## src/rtl/fetch_if.sv

```systemverilog
// Fetch controller bus: datapath/decode handshakes plus the I-cache request channel.
// The master modport is the fetch controller; the slave modport is its surroundings.
interface fetch_if #(
    parameter int XLEN = 32
);
    logic [XLEN-1:0] pc_next;
    logic            redirect_req;
    logic            wfi_req;
    logic            irq_pending;
    logic            id_ready;
    logic            icache_ack;
    logic [XLEN-1:0] icache_rdata;
    logic            icache_req;
    logic [XLEN-1:0] icache_addr;
    logic            if_stall;
    logic            if_valid;
    logic [XLEN-1:0] if_instr;
    logic [31:0]     stall_cnt;

    modport master (
        input  pc_next, redirect_req, wfi_req, irq_pending, id_ready,
        input  icache_ack, icache_rdata,
        output icache_req, icache_addr, if_stall, if_valid, if_instr, stall_cnt
    );

    modport slave (
        output pc_next, redirect_req, wfi_req, irq_pending, id_ready,
        output icache_ack, icache_rdata,
        input  icache_req, icache_addr, if_stall, if_valid, if_instr, stall_cnt
    );
endinterface

```

## src/rtl/fetch_ctrl.sv

```systemverilog
// Instruction-fetch sequencer: one outstanding I-cache request, decode back-pressure,
// redirect/WFI handling and a saturating stall-cycle counter.
//
// state    | meaning
// RST_WAIT | first cycle after reset, no request, late acks ignored
// FETCH    | request outstanding at icache_addr
// HOLD     | response captured, waiting for decode to accept it
// DISCARD  | request abandoned, waiting for its ack to drain
// WFI      | asleep until irq_pending or redirect_req
module fetch_ctrl #(
    parameter int              XLEN      = 32,
    parameter logic [XLEN-1:0] RESET_PC  = '0,
    parameter logic [XLEN-1:0] NOP_INSTR = XLEN'(32'h0000_0013)
) (
    input logic     clk,
    input logic     rst_n,
    fetch_if.master bus
);
    localparam logic [2:0] RST_WAIT = 3'd0;
    localparam logic [2:0] FETCH    = 3'd1;
    localparam logic [2:0] HOLD     = 3'd2;
    localparam logic [2:0] DISCARD  = 3'd3;
    localparam logic [2:0] WFI      = 3'd4;

    logic [2:0]      state_q, state_d;
    logic [XLEN-1:0] addr_q, addr_d;
    logic [XLEN-1:0] hold_q, hold_d;
    logic            wfi_pend_q, wfi_pend_d;
    logic [31:0]     stall_cnt_q, stall_cnt_d;
    logic            valid, use_hold, stall;

    always_comb begin
        state_d    = state_q;
        addr_d     = addr_q;
        hold_d     = hold_q;
        wfi_pend_d = wfi_pend_q;
        valid      = 1'b0;
        use_hold   = 1'b0;
        stall      = 1'b1;
        case (state_q)
            RST_WAIT: begin
                state_d = FETCH;
                if (bus.redirect_req) begin
                    stall  = 1'b0;
                    addr_d = bus.pc_next;
                end
            end
            FETCH: begin
                if (bus.redirect_req) begin
                    stall   = 1'b0;
                    addr_d  = bus.pc_next;
                    state_d = bus.icache_ack ? FETCH : DISCARD;
                end else if (bus.wfi_req) begin
                    if (bus.icache_ack) begin
                        state_d = WFI;
                    end else begin
                        wfi_pend_d = 1'b1;
                        state_d    = DISCARD;
                    end
                end else if (bus.icache_ack) begin
                    if (bus.id_ready) begin
                        valid  = 1'b1;
                        stall  = 1'b0;
                        addr_d = bus.pc_next;
                    end else begin
                        hold_d  = bus.icache_rdata;
                        state_d = HOLD;
                    end
                end
            end
            HOLD: begin
                if (bus.redirect_req) begin
                    stall   = 1'b0;
                    addr_d  = bus.pc_next;
                    state_d = FETCH;
                end else if (bus.wfi_req) begin
                    state_d = WFI;
                end else if (bus.id_ready) begin
                    valid    = 1'b1;
                    use_hold = 1'b1;
                    stall    = 1'b0;
                    addr_d   = bus.pc_next;
                    state_d  = FETCH;
                end
            end
            DISCARD: begin
                // The in-flight response still has to drain; redirects only retarget the next fetch.
                if (bus.redirect_req) begin
                    stall  = 1'b0;
                    addr_d = bus.pc_next;
                end else if (bus.wfi_req) begin
                    wfi_pend_d = 1'b1;
                end
                if (bus.icache_ack) begin
                    state_d = wfi_pend_d ? WFI : FETCH;
                end
            end
            WFI: begin
                if (bus.irq_pending || bus.redirect_req) begin
                    stall      = ~bus.redirect_req;
                    addr_d     = bus.pc_next;
                    wfi_pend_d = 1'b0;
                    state_d    = FETCH;
                end
            end
            default: state_d = RST_WAIT;
        endcase

        stall_cnt_d = stall_cnt_q;
        if (stall && !bus.redirect_req && stall_cnt_q != 32'hFFFF_FFFF) begin
            stall_cnt_d = stall_cnt_q + 32'd1;
        end
    end

    always_ff @(posedge clk or negedge rst_n) begin
        if (!rst_n) begin
            state_q     <= RST_WAIT;
            addr_q      <= RESET_PC;
            hold_q      <= '0;
            wfi_pend_q  <= 1'b0;
            stall_cnt_q <= '0;
        end else begin
            state_q     <= state_d;
            addr_q      <= addr_d;
            hold_q      <= hold_d;
            wfi_pend_q  <= wfi_pend_d;
            stall_cnt_q <= stall_cnt_d;
        end
    end

    assign bus.icache_req  = (state_q == FETCH);
    assign bus.icache_addr = addr_q;
    assign bus.if_valid    = valid;
    assign bus.if_instr    = valid ? (use_hold ? hold_q : bus.icache_rdata) : NOP_INSTR;
    assign bus.if_stall    = stall;
    assign bus.stall_cnt   = stall_cnt_q;
endmodule

```

## src/flat_wrapper.sv

```systemverilog
// flat-port wrapper written by rule: the top's interface ports become plain ports
module fetch_ctrl_flat 
#(
    parameter int              XLEN      = 32,
    parameter logic [XLEN-1:0] RESET_PC  = '0,
    parameter logic [XLEN-1:0] NOP_INSTR = XLEN'(32'h0000_0013)
)
  (clk, rst_n, bus_pc_next, bus_redirect_req, bus_wfi_req, bus_irq_pending, bus_id_ready, bus_icache_ack, bus_icache_rdata, bus_icache_req, bus_icache_addr, bus_if_stall, bus_if_valid, bus_if_instr, bus_stall_cnt);
  fetch_if #(.XLEN(XLEN)) bus_i ();
  input logic clk;
  input logic rst_n;
  input wire logic [$bits(bus_i.pc_next)-1:0] bus_pc_next;
  input wire logic [$bits(bus_i.redirect_req)-1:0] bus_redirect_req;
  input wire logic [$bits(bus_i.wfi_req)-1:0] bus_wfi_req;
  input wire logic [$bits(bus_i.irq_pending)-1:0] bus_irq_pending;
  input wire logic [$bits(bus_i.id_ready)-1:0] bus_id_ready;
  input wire logic [$bits(bus_i.icache_ack)-1:0] bus_icache_ack;
  input wire logic [$bits(bus_i.icache_rdata)-1:0] bus_icache_rdata;
  output wire logic [$bits(bus_i.icache_req)-1:0] bus_icache_req;
  output wire logic [$bits(bus_i.icache_addr)-1:0] bus_icache_addr;
  output wire logic [$bits(bus_i.if_stall)-1:0] bus_if_stall;
  output wire logic [$bits(bus_i.if_valid)-1:0] bus_if_valid;
  output wire logic [$bits(bus_i.if_instr)-1:0] bus_if_instr;
  output wire logic [$bits(bus_i.stall_cnt)-1:0] bus_stall_cnt;
  assign bus_i.pc_next = bus_pc_next;
  assign bus_i.redirect_req = bus_redirect_req;
  assign bus_i.wfi_req = bus_wfi_req;
  assign bus_i.irq_pending = bus_irq_pending;
  assign bus_i.id_ready = bus_id_ready;
  assign bus_i.icache_ack = bus_icache_ack;
  assign bus_i.icache_rdata = bus_icache_rdata;
  assign bus_icache_req = bus_i.icache_req;
  assign bus_icache_addr = bus_i.icache_addr;
  assign bus_if_stall = bus_i.if_stall;
  assign bus_if_valid = bus_i.if_valid;
  assign bus_if_instr = bus_i.if_instr;
  assign bus_stall_cnt = bus_i.stall_cnt;
  fetch_ctrl #(.XLEN(XLEN), .RESET_PC(RESET_PC), .NOP_INSTR(NOP_INSTR)) u_core (.clk(clk), .rst_n(rst_n), .bus(bus_i));
endmodule
```

## config.mk

```make
export PLATFORM = asap7
export DESIGN_NAME = fetch_ctrl_flat
export DESIGN_NICKNAME = d
export VERILOG_FILES = /design/src/rtl/fetch_if.sv /design/src/rtl/fetch_ctrl.sv /design/src/flat_wrapper.sv
export SDC_FILE = /design/constraint.sdc
export NUM_CORES = 1
export LEC_CHECK = 0
export BUFFER_PORTS_ARGS = -buffer_cell BUFx2_ASAP7_75t_R
export CELL_PAD_IN_SITES_DETAIL_PLACEMENT = 0
export CELL_PAD_IN_SITES_GLOBAL_PLACEMENT = 1
export CORE_AREA = 2 2 14 17.1
export CORNER = WC
export DETAILED_ROUTE_END_ITERATION = 10
export DIE_AREA = 0 0 16 19.1
export HOLD_SLACK_MARGIN = 12.0
export PLACE_DENSITY = 0.94
export SLEW_MARGIN = 10
export SYNTH_ARGS = -nofsm -noshare
export SYNTH_HDL_FRONTEND = slang
export SYNTH_SLANG_ARGS = --single-unit
```

## constraint.sdc

```tcl
# times in ps, capacitances in fF
create_clock -name clk -period 1200 [get_ports clk]
set_input_delay 120 -clock clk [delete_from_list [all_inputs] [get_ports clk]]
set_output_delay 120 -clock clk [all_outputs]
set_load 0.5 [all_outputs]
```

======== Word level (Yosys, flattened, before mapping) ========
Index checks and enable logic that the tools add are counted.
storage, ports and cells
  logic and storage cells ................. 87
  flip-flop bits (word level) ............. 100
operators by class
  reductions and logical operators ........ 12
  mux-type cells .......................... 49
  $add $sub $neg .......................... 1
  bitwise operators ....................... 3
  equality and inequality tests ........... 17
operators with widths
  kind                   number
  $mux 32                10
  $pmux 32 s4            1
  $mux 3                 11
  $add 32x1->32 const B  1
  $ne 32x32->1 const B   1
  $mux 1                 22
  $pmux 3 s5             1
  $reduce_and 5->1       3
  $ne 4x4->1 const B     3
  $ne 3x3->1 const B     3
  $ne 2x2->1 const B     4
  $eq 3x2->1 const B     2
  $reduce_and 6->1       1
  $ne 2x1->1 const B     2
  $pmux 1 s4             1
  $reduce_bool 4->1      1
  $eq 3x1->1 const B     1
  $eq 3x3->1 const B     1
  $logic_not 3->1        1
  $not 1->1              3
  $pmux 1 s3             1
  $reduce_bool 3->1      1
  $logic_and 1x1->1      2
  $mux 2                 1
  4 further kinds        4

======== Depth between registers and ports, before layout ========
Gate-level depths: netlist (run 1).
  depth after elaboration ................. 7
  gate-level depth with buffers ........... 8
  gate-level depth less buffers ........... 5

======== Worst setup path after synthesis (run 1) ========
No wires, ideal clock.
  path kind ............................... input to output
  from .................................... in bus_wfi_req
  to ...................................... out bus_if_instr[4]
  path buffers ............................ 3
  path slack .............................. 680.2 ps
  arrival time ............................ 399.8 ps
  stages on the path ...................... 6
  path through ............................ BUFx2 -> OR5x1 -> BUFx2 -> BUFx2 -> OA21x2 -> NAND2x1
between the ends
  word-level cells in the longest chain between the ends .. 5
RTL lines
  item         RTL line            text
  from (decl)  flat_wrapper.sv:14  input wire logic [$bits(bus_i.wfi_req)-1:0] bus_wfi_req;
  $mux 1       fetch_ctrl.sv:76    end else if (bus.wfi_req) begin
  $mux 1       fetch_ctrl.sv:72    if (bus.redirect_req) begin
  $mux 1       fetch_ctrl.sv:40    case (state_q)
  $mux 32      fetch_ctrl.sv:134   assign bus.if_instr = valid ? (use_hold ? hold_q : bus.icache_rdata) : NOP_INSTR;
  $mux 32 (*)  fetch_ctrl.sv:134
  to (decl)    flat_wrapper.sv:23  output wire logic [$bits(bus_i.if_instr)-1:0] bus_if_instr;
Every way passes the cells marked *; elsewhere a longest branch is shown, timed or not.

======== Final worst setup path (run 1) ========
  from .................................... reg u_core.state_q[0]
  to ...................................... out bus_if_instr[29]
between the ends
  word-level cells in the longest chain between the ends .. 4
RTL lines
  item                    RTL line           text
  from (decl)             fetch_ctrl.sv:25   logic [2:0] state_q, state_d;
  from (signal assigned)  fetch_ctrl.sv:123  state_q <= state_d;
  $eq 3x2->1              fetch_ctrl.sv:40
  $mux 1                  fetch_ctrl.sv:40
  $mux 32                 fetch_ctrl.sv:134
  $mux 32 (*)             fetch_ctrl.sv:134
Marks and branches as above.

==> flow_metrics.env, run 1 <==
export IMPL_ys_seq_area_frac=0.470
export IMPL_cts_hold_buf=0
export IMPL_grt_pass1_vias=5552
export IMPL_fin_crit_sh=0.647
export IMPL_synth_cell_types=27
export IMPL_ios=170
export IMPL_fp_dieW_um=16
export IMPL_grtUsageTotal=0.0708
export IMPL_dp_cells=923
export IMPL_syn_inst=573
export IMPL_cts_resized=0
export IMPL_grt_pass1_wl_um=2840
export IMPL_final_area_um2=100
export IMPL_syn_area_um2=80.6
export IMPL_tritoncts="built"
export IMPL_fin_nets=895
export IMPL_die_y_um=19.1
export IMPL_crit_path_end_kind="output pin"
export IMPL_max_slew_margin=0.278
export IMPL_htreeDepth=3
export IMPL_clock_latency_ps=97
export IMPL_placed_area_um2=98.5
export IMPL_dieArea_um2=306
export IMPL_coreArea_um2=177
export IMPL_crit_chain="INVx1 -> AND3x1 -> AO21x1 -> AND5x1 -> BUFx2 -> OA21x2 -> BUFx2"
export IMPL_peakVddDrop_v=0.000891
export IMPL_worst_path_buf_inv=3
export IMPL_gp_congestion=0.562
export IMPL_tns_ps=0
export IMPL_hold_path_class="primary input to async pin"
export IMPL_status="complete, no violations"
export IMPL_yosys_warnings=1
export IMPL_holdWs_ps=46.2
export IMPL_cts_sinks=100
export IMPL_critPathArrivalTime_ps=656
export IMPL_drc=0
export IMPL_finalClockSkew_ps=8.25
export IMPL_vias=5891
export IMPL_start_kind="flip-flop"
export IMPL_num_antenna_cells=0
export IMPL_final_common_cell="BUFx2"
export IMPL_drv_slew=0
export IMPL_finalHoldViolations=0
export IMPL_viasPerCell=6.27
export IMPL_setup_viol=0
export IMPL_clockRootBuffer="BUFx4"
export IMPL_worstMarginPinSlew_ps=231
export IMPL_rows=55
export IMPL_post_cts_setup_buffers=0
export IMPL_final_layout_size_suffix_gt1_frac=0.429
export IMPL_reg2reg_slack_ps=528
export IMPL_post_drt_wl_per_cell_um=1.89
export IMPL_final_util=0.566
export IMPL_drtPass1Iterations=2
export IMPL_reg2reg_from="u_core.state_q[0]$_DFFE_PN0P_"
export IMPL_ys_ff_latch=100
export IMPL_worstReg2RegEnd="u_core.bus.icache_addr[31]$_DFFE_PN0P_"
export IMPL_cts_clk_slew_worst_paths_ps=43
export IMPL_clkPwrFrac=0.136
export IMPL_rr_worst_depth=6
export IMPL_crit_path_top_delay_cell="DFFASRHQNx1"
export IMPL_drv_cap=0
export IMPL_finalCriticalPeriod_ps=776
export IMPL_powerDensity_nw_per_um2=3160
export IMPL_wl_m3_um=808
export IMPL_start_util=0.455
export IMPL_crit_required_ps=1080
export IMPL_cts_buffer_depth=2
export IMPL_drt_iter0_drc=125
export IMPL_crit_path_start="u_core.state_q[0]$_DFFE_PN0P_"
export IMPL_switchingPower_uw=104
export IMPL_cp_max_fo=33
export IMPL_wl_m4_um=183
export IMPL_cpMostUsedCell="BUFx2"
export IMPL_p_comb_frac=0.400
export IMPL_hpwl_um=1370
export IMPL_m2Wirelength_um=628
export IMPL_ys_flop_type="DFFASRHQNx1"
export IMPL_fmax_mhz=1290
export IMPL_seqPwrFrac=0.465
export IMPL_critical_path_top_delay_family="buffers and inverters"
export IMPL_layout_common_cells="BUFx2, OA21x2, DFFASRHQNx1, TIEHIx1, INVx1"
export IMPL_cts_buffers=9
export IMPL_grt_setup_unrepaired="false"
export IMPL_critPathMaxStageDelay_ps=147
export IMPL_internal_power_uw=211
export IMPL_syn_avg_cell_area_um2=0.141
export IMPL_finalNonFillerCells=939
export IMPL_grt_max_degree=65
export IMPL_worstSetupPathType="flip-flop to output pin"
export IMPL_synthToLayoutAreaGrowth_pct=24.4
export IMPL_swShare=0.329
export IMPL_gr_total_overflow=0
export IMPL_cellLeakagePower_uw=0.982
export IMPL_postSynth_asyncResetShare=1.00
export IMPL_numPortBuffers=169
export IMPL_drt_wl_total_um=1780
export IMPL_drtAntennaViolNets=0
## routing by layer
metal,track usage,part of all wire,up-vias
M6,0,0,0
M3,0.133,0.45,351
M4,0.0332,0.10,106
M5,0.0409,0.089,2
M7,0,0,-
M1,-,-,2288
M2,0.143,0.35,3144
## worst reg2reg max path, delay by kind of cell (launching register included)
kind / cells / stage delay, ps
AND/OR/NAND/NOR: 2 / 121
flip-flops: 1 / 144
buffers and inverters: 2 / 216
AO/OA/AOI/OAI: 2 / 164
## through the flow
stage | setup WS (ps) | total power (uW)
3_5_place_dp | 534 | 277
2_1_floorplan | 680 | 241
4_1_cts | 422 | 319
6_report | 424 | 316
5_1_grt | 389 | 331
3_3_place_gp | 541 | 275
## cell type report
| class | count | area, um^2 |
|---|---|---|
| flip-flops and latches | 100 | 37.9 |
| inverters | 74 | 3.24 |
| fillers | 994 | 77.0 |
| well taps | 110 | 3.21 |
| clock buffers | 13 | 1.52 |
| tie cells | 100 | 4.37 |
| clock inverters | 3 | 0.233 |
| repair buffers | 176 | 12.9 |
| multi-input cells | 363 | 36.8 |
## how the worst max path moves through the flow
stage / to / slack, ps / cells after the start
2_1_floorplan: bus_if_instr[4] / 680 / 6
3_3_place_gp: bus_if_instr[27] / 541 / 7
3_5_place_dp: bus_if_instr[18] / 534 / 7
4_1_cts: bus_if_instr[18] / 422 / 7
5_1_grt: bus_if_instr[26] / 389 / 7
6_report: bus_if_instr[29] / 424 / 7
## cells in the mapped netlist (7+ instances only)
cell         number  area (um^2)
AND2x2           33         2.89
AND3x1            7        0.612
AO21x1            7        0.612
BUFx2            32         2.33
DFFASRHQNx1     100         37.9
INVx1            74         3.24
NAND2x1          73         6.39
NOR2x1           36         3.15
NOR3x1            7         1.12
OA21x2          101         10.3
OR3x1            15         1.31
OR4x1            19         1.94
OR5x1            12         1.40
XNOR2x2          20         3.21
## logic make-up (layout without fill, tap and decap cells)
family,count (synthesis),in the layout,share of synthesized area
and+or+nand+nor,219,219,0.256
AOI/OAI and AO/OA,124,124,0.161
DFF,100,100,0.470
buffers and inverters,109,266,0.0724
xor gates and xnor gates,20,20,0.0398
other,1,100,0.000543
## flip-flops by register name, summed over array words and instances, names as in the netlist
register and count:
u_core.hold_q 32, u_core.bus.stall_cnt 32, u_core.state_q 3, u_core.bus.icache_addr 32, u_core.wfi_pend_q 1
## power by group through the flow
stage | combinational, uW | sequential, uW | clock, uW
4_1_cts | 128 | 147 | 44.1
3_5_place_dp | 128 | 149 | 0
3_3_place_gp | 126 | 149 | 0
5_1_grt | 135 | 149 | 46.4
6_report | 126 | 147 | 42.9
2_1_floorplan | 96.6 | 144 | 0
Power figures use the tool's default switching activity.
==> run 2: changes to the inputs <==
--- a/config.mk
+++ b/config.mk
@@ -5,15 +5,16 @@
 export SDC_FILE = /design/constraint.sdc
 export NUM_CORES = 1
 export LEC_CHECK = 0
+export ABC_AREA = 1
 export BUFFER_PORTS_ARGS = -buffer_cell BUFx2_ASAP7_75t_R
 export CELL_PAD_IN_SITES_DETAIL_PLACEMENT = 0
 export CELL_PAD_IN_SITES_GLOBAL_PLACEMENT = 1
-export CORE_AREA = 2 2 14 17.1
+export CORE_AREA = 2 2 15 18.4
 export CORNER = WC
 export DETAILED_ROUTE_END_ITERATION = 10
-export DIE_AREA = 0 0 16 19.1
+export DIE_AREA = 0 0 17 20.4
 export HOLD_SLACK_MARGIN = 12.0
-export PLACE_DENSITY = 0.94
+export PLACE_DENSITY = 0.89
 export SLEW_MARGIN = 10
 export SYNTH_ARGS = -nofsm -noshare
 export SYNTH_HDL_FRONTEND = slang
==> constraint.sdc (replaced) <==
# times in ps, capacitances in fF
create_clock -name clk -period 730 [get_ports clk]
set_input_delay 73 -clock clk [delete_from_list [all_inputs] [get_ports clk]]
set_output_delay 73 -clock clk [all_outputs]
set_load 0.5 [all_outputs]
==> run 2 against run 1 <==
  * Critical path depth increased by 1
  * Combinational power increased by 110%
  * Clock power increased by 71%
  * Register-to-register slack got worse by 360 ps
  * Flip-flop and latch count unchanged
  * Area after synthesis increased by 10%
  * Worst setup slack got worse by 380 ps
==> flow_metrics.env, run 2 <==
export IMPL_synth_cell_types=30
export IMPL_synth_top_area_cell="DFFASRHQNx1"
export IMPL_fin_nets=1063
export IMPL_layout_common_cells="BUFx2, NOR2x1, DFFASRHQNx1, TIEHIx1, AO21x1"
export IMPL_grt_setup_unrepaired="false"
export IMPL_final_common_cell="BUFx2"
export IMPL_netlist_top_cells_area="DFFASRHQNx1, NOR2x1, AO21x1, AND2x2, NAND2x1"
export IMPL_finalHoldViolations=0
export IMPL_finalCriticalPeriod_ps=688
export IMPL_gp_congestion=0.564
export IMPL_rows=60
export IMPL_tritoncts="built"
export IMPL_worstSetupPathType="flip-flop to output pin"
export IMPL_yosys_warnings=1
export IMPL_syn_avg_cell_area_um2=0.133
export IMPL_synth_most_common_cell="NOR2x1"
export IMPL_drtPass1Iterations=4
export IMPL_synthToLayoutAreaGrowth_pct=28.4
export IMPL_hpwl_um=1550
export IMPL_ys_seq_area_frac=0.427
export IMPL_yosys_top_cells_count="NOR2x1, DFFASRHQNx1, AO21x1"
export IMPL_wl_m4_um=209
export IMPL_netlist_area_leader_share=0.427
export IMPL_crit_required_ps=657
export IMPL_grt_pass1_wl_um=3110
export IMPL_postSynth_asyncResetShare=1.00
export IMPL_syn_area_um2=88.7
export IMPL_cts_clk_slew_worst_paths_ps=47
export IMPL_peakVddDrop_v=0.00203
export IMPL_tns_ps=0
export IMPL_viasPerCell=5.79
export IMPL_cts_buffers=9
export IMPL_final_layout_size_suffix_gt1_frac=0.357
export IMPL_critPathArrivalTime_ps=615
export IMPL_vias=6464
export IMPL_clockRootBuffer="BUFx4"
export IMPL_drt_wl_total_um=1970
export IMPL_gr_total_overflow=0
export IMPL_hold_path_class="primary input to flip-flop"
export IMPL_grtUsageTotal=0.0694
export IMPL_cellLeakagePower_uw=1.20
export IMPL_ys_ff_latch=100
export IMPL_clock_latency_ps=97
export IMPL_grt_pass1_vias=6061
export IMPL_syn_inst=668
export IMPL_numPortBuffers=169
export IMPL_drt_iter0_drc=103
export IMPL_cp_max_fo=32
export IMPL_powerDensity_nw_per_um2=5170
export IMPL_cts_resized=0
export IMPL_fin_crit_sh=0.943
export IMPL_max_slew_margin=0.264
export IMPL_start_util=0.424
export IMPL_htreeDepth=3
export IMPL_m2Wirelength_um=737
export IMPL_crit_chain="AND3x1 -> AND2x2 -> INVx3 -> BUFx2 -> NOR2x1 -> AO21x1 -> AND2x2 -> BUFx2"
export IMPL_drc=0
export IMPL_ys_flop_type="DFFASRHQNx1"
export IMPL_num_antenna_cells=0
export IMPL_cts_buffer_depth=2
export IMPL_grt_max_degree=60
export IMPL_fmax_mhz=1450
export IMPL_die_y_um=20.4
export IMPL_worstMarginPinSlew_ps=235
export IMPL_drv_slew=0
export IMPL_start_kind="flip-flop"
export IMPL_cts_sinks=100
export IMPL_post_drt_wl_per_cell_um=1.77
export IMPL_finalClockSkew_ps=7.54
export IMPL_setup_viol=0
export IMPL_dieArea_um2=347
export IMPL_drtAntennaViolNets=0
export IMPL_ios=170
export IMPL_critPathMaxStageDelay_ps=148
export IMPL_wl_m3_um=939
export IMPL_coreArea_um2=209
export IMPL_status="complete, no violations"
export IMPL_fp_dieW_um=17
export IMPL_drv_cap=0
export IMPL_final_util=0.545
export IMPL_crit_path_top_delay_cell="DFFASRHQNx1"
export IMPL_crit_path_end_kind="output pin"
==> run 2: through the flow <==
stage | cell area (um^2) | power, uW | std cells | worst slack (ps) | hold slack [ps]
final | 114 | 589 | 1117 | 41.8 | 23.4
after global routing | 114 | 616 | 1117 | 11.5 | 13.3
after CTS | 114 | 595 | 1117 | 42.6 | 18.3
after detailed placement | 107 | 517 | 1036 | 159 | 91.8
after global placement | 107 | 513 | 1036 | 163 | 90.0
after floorplan | 93.1 | 454 | 767 | 239 | 44.8
==> run 2: path summary, 6_finish.rpt <==
| path | from | endpoint | slack (ps) | depth (start not counted) |
|---|---|---|---|---|
| setup / recovery | u_core.state_q[2]$_DFFE_PN0P_ | bus_if_instr[27] | 42 | 8 |
| hold / removal | bus_pc_next[10] | u_core.bus.icache_addr[10]$_DFFE_PN0P_ | 23 | 3 |
| setup reg to reg | u_core.state_q[2]$_DFFE_PN0P_ | u_core.bus.icache_addr[24]$_DFFE_PN0P_ | 173 | 7 |
| hold reg to reg | u_core.wfi_pend_q$_DFFE_PN0P_ | u_core.wfi_pend_q$_DFFE_PN0P_ | 90 | 1 |
| max in group asynchronous | rst_n | u_core.hold_q[19]$_DFFE_PN0P_ | 494 | 3 |
| min in group asynchronous | rst_n | u_core.hold_q[13]$_DFFE_PN0P_ | 24 | 2 |
==> run 2: routing by layer <==
layer  vias up  share of wire  global-route usage
M1        2613              -                   -
M2        3430           0.37               0.151
M3         332           0.48               0.138
M4          89           0.11              0.0294
M5           0          0.045              0.0216
M6           0              0                   0
M7           -              0                   0
==> run 2: layout make-up <==
class / instances / area, um^2
flip-flops and latches: 100 / 37.9
clock buffers: 11 / 1.27
multi-input cells: 446 / 43.8
well taps: 120 / 3.50
fillers: 1175 / 95.1
repair buffers: 244 / 18.2
clock inverters: 5 / 0.744
inverters: 91 / 4.21
tie cells: 100 / 4.37
==> run 2: worst max-delay path, delay by kind of cell, from the launching register on <==
kind	cells	cell delay [ps]
buffers and inverters	3	168
and+or+nand+nor	4	158
DFF	1	148
AOI/OAI and AO/OA	1	35
==> run 2: kinds of logic after synthesis <==
kind of cell              share of synthesized area
xor gates and xnor gates                     0.0380
DFF                                           0.427
AOI/OAI and AO/OA                             0.162
and+or+nand+nor                               0.294
buffers and inverters                        0.0787
other                                      0.000493
==> run 2: repair_timing <==
action | 4_1_cts | 5_1_grt
setup buffers | 0 | 0
hold endpoints to repair | 68 | 0
hold buffers | 65 | 0
==> run 2: where the power goes <==
part / internal, uW / switching, uW
combinational: 132 / 137
sequential: 194 / 51.1
clock: 28.5 / 44.7
total: 355 / 233
==> run 3: changes to the inputs <==
--- a/config.mk
+++ b/config.mk
@@ -14,6 +14,7 @@
 export DETAILED_ROUTE_END_ITERATION = 10
 export DIE_AREA = 0 0 17 20.4
 export HOLD_SLACK_MARGIN = 12.0
+export MAX_ROUTING_LAYER = M5
 export PLACE_DENSITY = 0.89
 export SLEW_MARGIN = 10
 export SYNTH_ARGS = -nofsm -noshare
==> run 3 against run 2 <==
  * Cell count stayed put
  * Sequential share of layout area stayed put
  * Largest power group unchanged
  * Largest cell class unchanged
  * Flip-flop and latch count stayed put
  * Utilization stayed put
  * Via count is 0.56% lower
  * Combinational power hardly changed
  * Clock skew is 0.28 ps lower
  * Critical endpoint is now bus_if_instr[15]
  * Final area stayed put
  * Sequential power hardly changed
==> flow_metrics.env, run 3 (synthesis results as in run 2) <==
export IMPL_clockRootBuffer="BUFx4"
export IMPL_finalHoldViolations=0
export IMPL_worstReg2RegEnd="u_core.bus.stall_cnt[12]$_DFFE_PN0P_"
export IMPL_crit_path_end_kind="output pin"
export IMPL_fillCellCount=1189
export IMPL_grtUsageTotal=0.0900
export IMPL_p_comb_frac=0.458
export IMPL_grt_pass1_vias=5994
export IMPL_clock_latency_ps=98
export IMPL_cts_buffer_depth=2
export IMPL_start_kind="flip-flop"
export IMPL_switchingPower_uw=233
export IMPL_viasPerCell=5.75
export IMPL_grt_pass1_wl_um=3070
export IMPL_worst_hold_startpoint="bus_pc_next[7]"
export IMPL_final_util=0.545
export IMPL_grt_setup_unrepaired="false"
export IMPL_drtAntennaViolNets=0
export IMPL_drv_cap=0
export IMPL_wl_m3_um=924
export IMPL_setup_viol=0
export IMPL_min_path_cells=3
export IMPL_final_layout_size_suffix_gt1_frac=0.357
export IMPL_drv_slew=0
export IMPL_cts_clk_slew_worst_paths_ps=47
export IMPL_rows=60
export IMPL_reg2reg_slack_ps=171
export IMPL_rr_worst_depth=9
export IMPL_critPathArrivalTime_ps=614
export IMPL_finalCriticalPeriod_ps=687
export IMPL_drt_iter0_drc=116
export IMPL_finalClockSkew_ps=7.26
export IMPL_drtPass1Iterations=3
export IMPL_numPortBuffers=169
export IMPL_gp_congestion=0.628
export IMPL_fin_crit_sh=0.941
export IMPL_power_uw=589
export IMPL_worstSetupPathType="flip-flop to output pin"
export IMPL_peakVddDrop_v=0.00178
export IMPL_cts_sinks=100
export IMPL_final_common_cell="BUFx2"
export IMPL_clkPwrFrac=0.125
export IMPL_synthToLayoutAreaGrowth_pct=28.4
export IMPL_grt_max_degree=60
export IMPL_wl_m4_um=219
export IMPL_cellLeakagePower_uw=1.20
export IMPL_start_util=0.424
export IMPL_ios=170
export IMPL_status="complete, no violations"
export IMPL_crit_path_top_delay_cell="DFFASRHQNx1"
export IMPL_num_antenna_cells=0
export IMPL_hpwl_um=1560
export IMPL_cts_buffers=9
export IMPL_tritoncts="built"
export IMPL_drc=0
export IMPL_swShare=0.396
export IMPL_crit_required_ps=657
export IMPL_layout_common_cells="BUFx2, NOR2x1, DFFASRHQNx1, TIEHIx1, AO21x1"
export IMPL_fp_dieW_um=17
export IMPL_fin_nets=1063
export IMPL_crit_chain="AND3x1 -> AND2x2 -> INVx3 -> BUFx6f -> NOR2x1 -> AO21x1 -> AND2x2 -> BUFx2"
export IMPL_die_y_um=20.4
export IMPL_cts_resized=0
export IMPL_reg2reg_from="u_core.bus.stall_cnt[7]$_DFFE_PN0P_"
export IMPL_vias=6428
export IMPL_max_slew_margin=0.316
export IMPL_powerDensity_nw_per_um2=5170
export IMPL_seqPwrFrac=0.417
export IMPL_cp_max_fo=32
export IMPL_m2Wirelength_um=730
export IMPL_min_to="u_core.bus.icache_addr[7]$_DFFE_PN0P_"
export IMPL_fmax_mhz=1460
export IMPL_internal_power_uw=355
export IMPL_htreeDepth=3
export IMPL_cpMostUsedCell="AND2x2"
export IMPL_tns_ps=0
export IMPL_dieArea_um2=347
export IMPL_hold_path_class="primary input to flip-flop"
export IMPL_coreArea_um2=209
export IMPL_critPathMaxStageDelay_ps=148
export IMPL_worstMarginPinSlew_ps=219
export IMPL_drt_wl_total_um=1990
export IMPL_post_drt_wl_per_cell_um=1.78
export IMPL_gr_total_overflow=0
-- run 3: cell counts in the layout (fill, tap and decap cells not counted) --
No cell type changed its count.
-- run 3: cell type report --
type	count	area (um^2)	share of cell area
clock inverter	5	0.744	0.00652
timing repair buffer	244	18.2	0.159
multi-input combinational	446	43.8	0.384
sequential	100	37.9	0.333
tie	100	4.37	0.0384
clock buffer	11	1.27	0.0111
tap	120	3.50	0.0307
inverter	91	4.21	0.0370
-- run 3: power by group through the flow --
stage	Combinational, uW	Clock (uW)	Sequential, uW
final	270	73.5	246
after global routing	286	79.0	250
after CTS	274	75.6	246
after detailed placement	268	0	250
after global placement	265	0	248
after floorplan	211	0	243
-- run 3: worst max path at each step --
stage	startpoint	endpoint	slack, ps	cells after the start
global route	u_core.state_q[1]$_DFFE_PN0P_	bus_if_instr[10]	16	9
detailed placement	u_core.state_q[2]$_DFFE_PN0P_	bus_if_instr[25]	159	8
finish	u_core.state_q[2]$_DFFE_PN0P_	bus_if_instr[15]	43	8
global placement	u_core.state_q[2]$_DFFE_PN0P_	bus_if_instr[27]	162	8
CTS	u_core.state_q[1]$_DFFE_PN0P_	bus_if_instr[27]	42	9
floorplan	u_core.state_q[1]$_DFFE_PN0P_	bus_if_instr[1]	239	7
-- run 3: timing repair --
action                    4_1_cts  5_1_grt
setup buffers                   0        0
hold endpoints to repair       66        0
hold buffers                   65        0
-- run 3: metrics by stage --
stage / instance area [um^2] / hold WS (ps) / cells / setup WS (ps)
floorplan: 93.1 / 44.8 / 767 / 239
global placement: 107 / 90.0 / 1036 / 162
detailed placement: 107 / 91.9 / 1036 / 159
CTS: 114 / 18.2 / 1117 / 42.3
global route: 114 / 15.0 / 1117 / 15.9
finish: 114 / 23.2 / 1117 / 43.0
-- run 3: critical path, delay by kind of cell, from the launching register on --
family | cells | cell delay, ps
buf+inv | 3 | 162
flops | 1 | 148
simple gates | 4 | 159
compound gates | 1 | 35
-- run 3: routing by layer --
layer / share of wire / vias up / track usage
M6: 0 / 0 / -
M4: 0.11 / 94 / 0.0314
M3: 0.47 / 329 / 0.134
M1: - / 2613 / -
M5: 0.055 / 0 / 0.0256
M2: 0.37 / 3392 / 0.147
M7: 0 / - / -
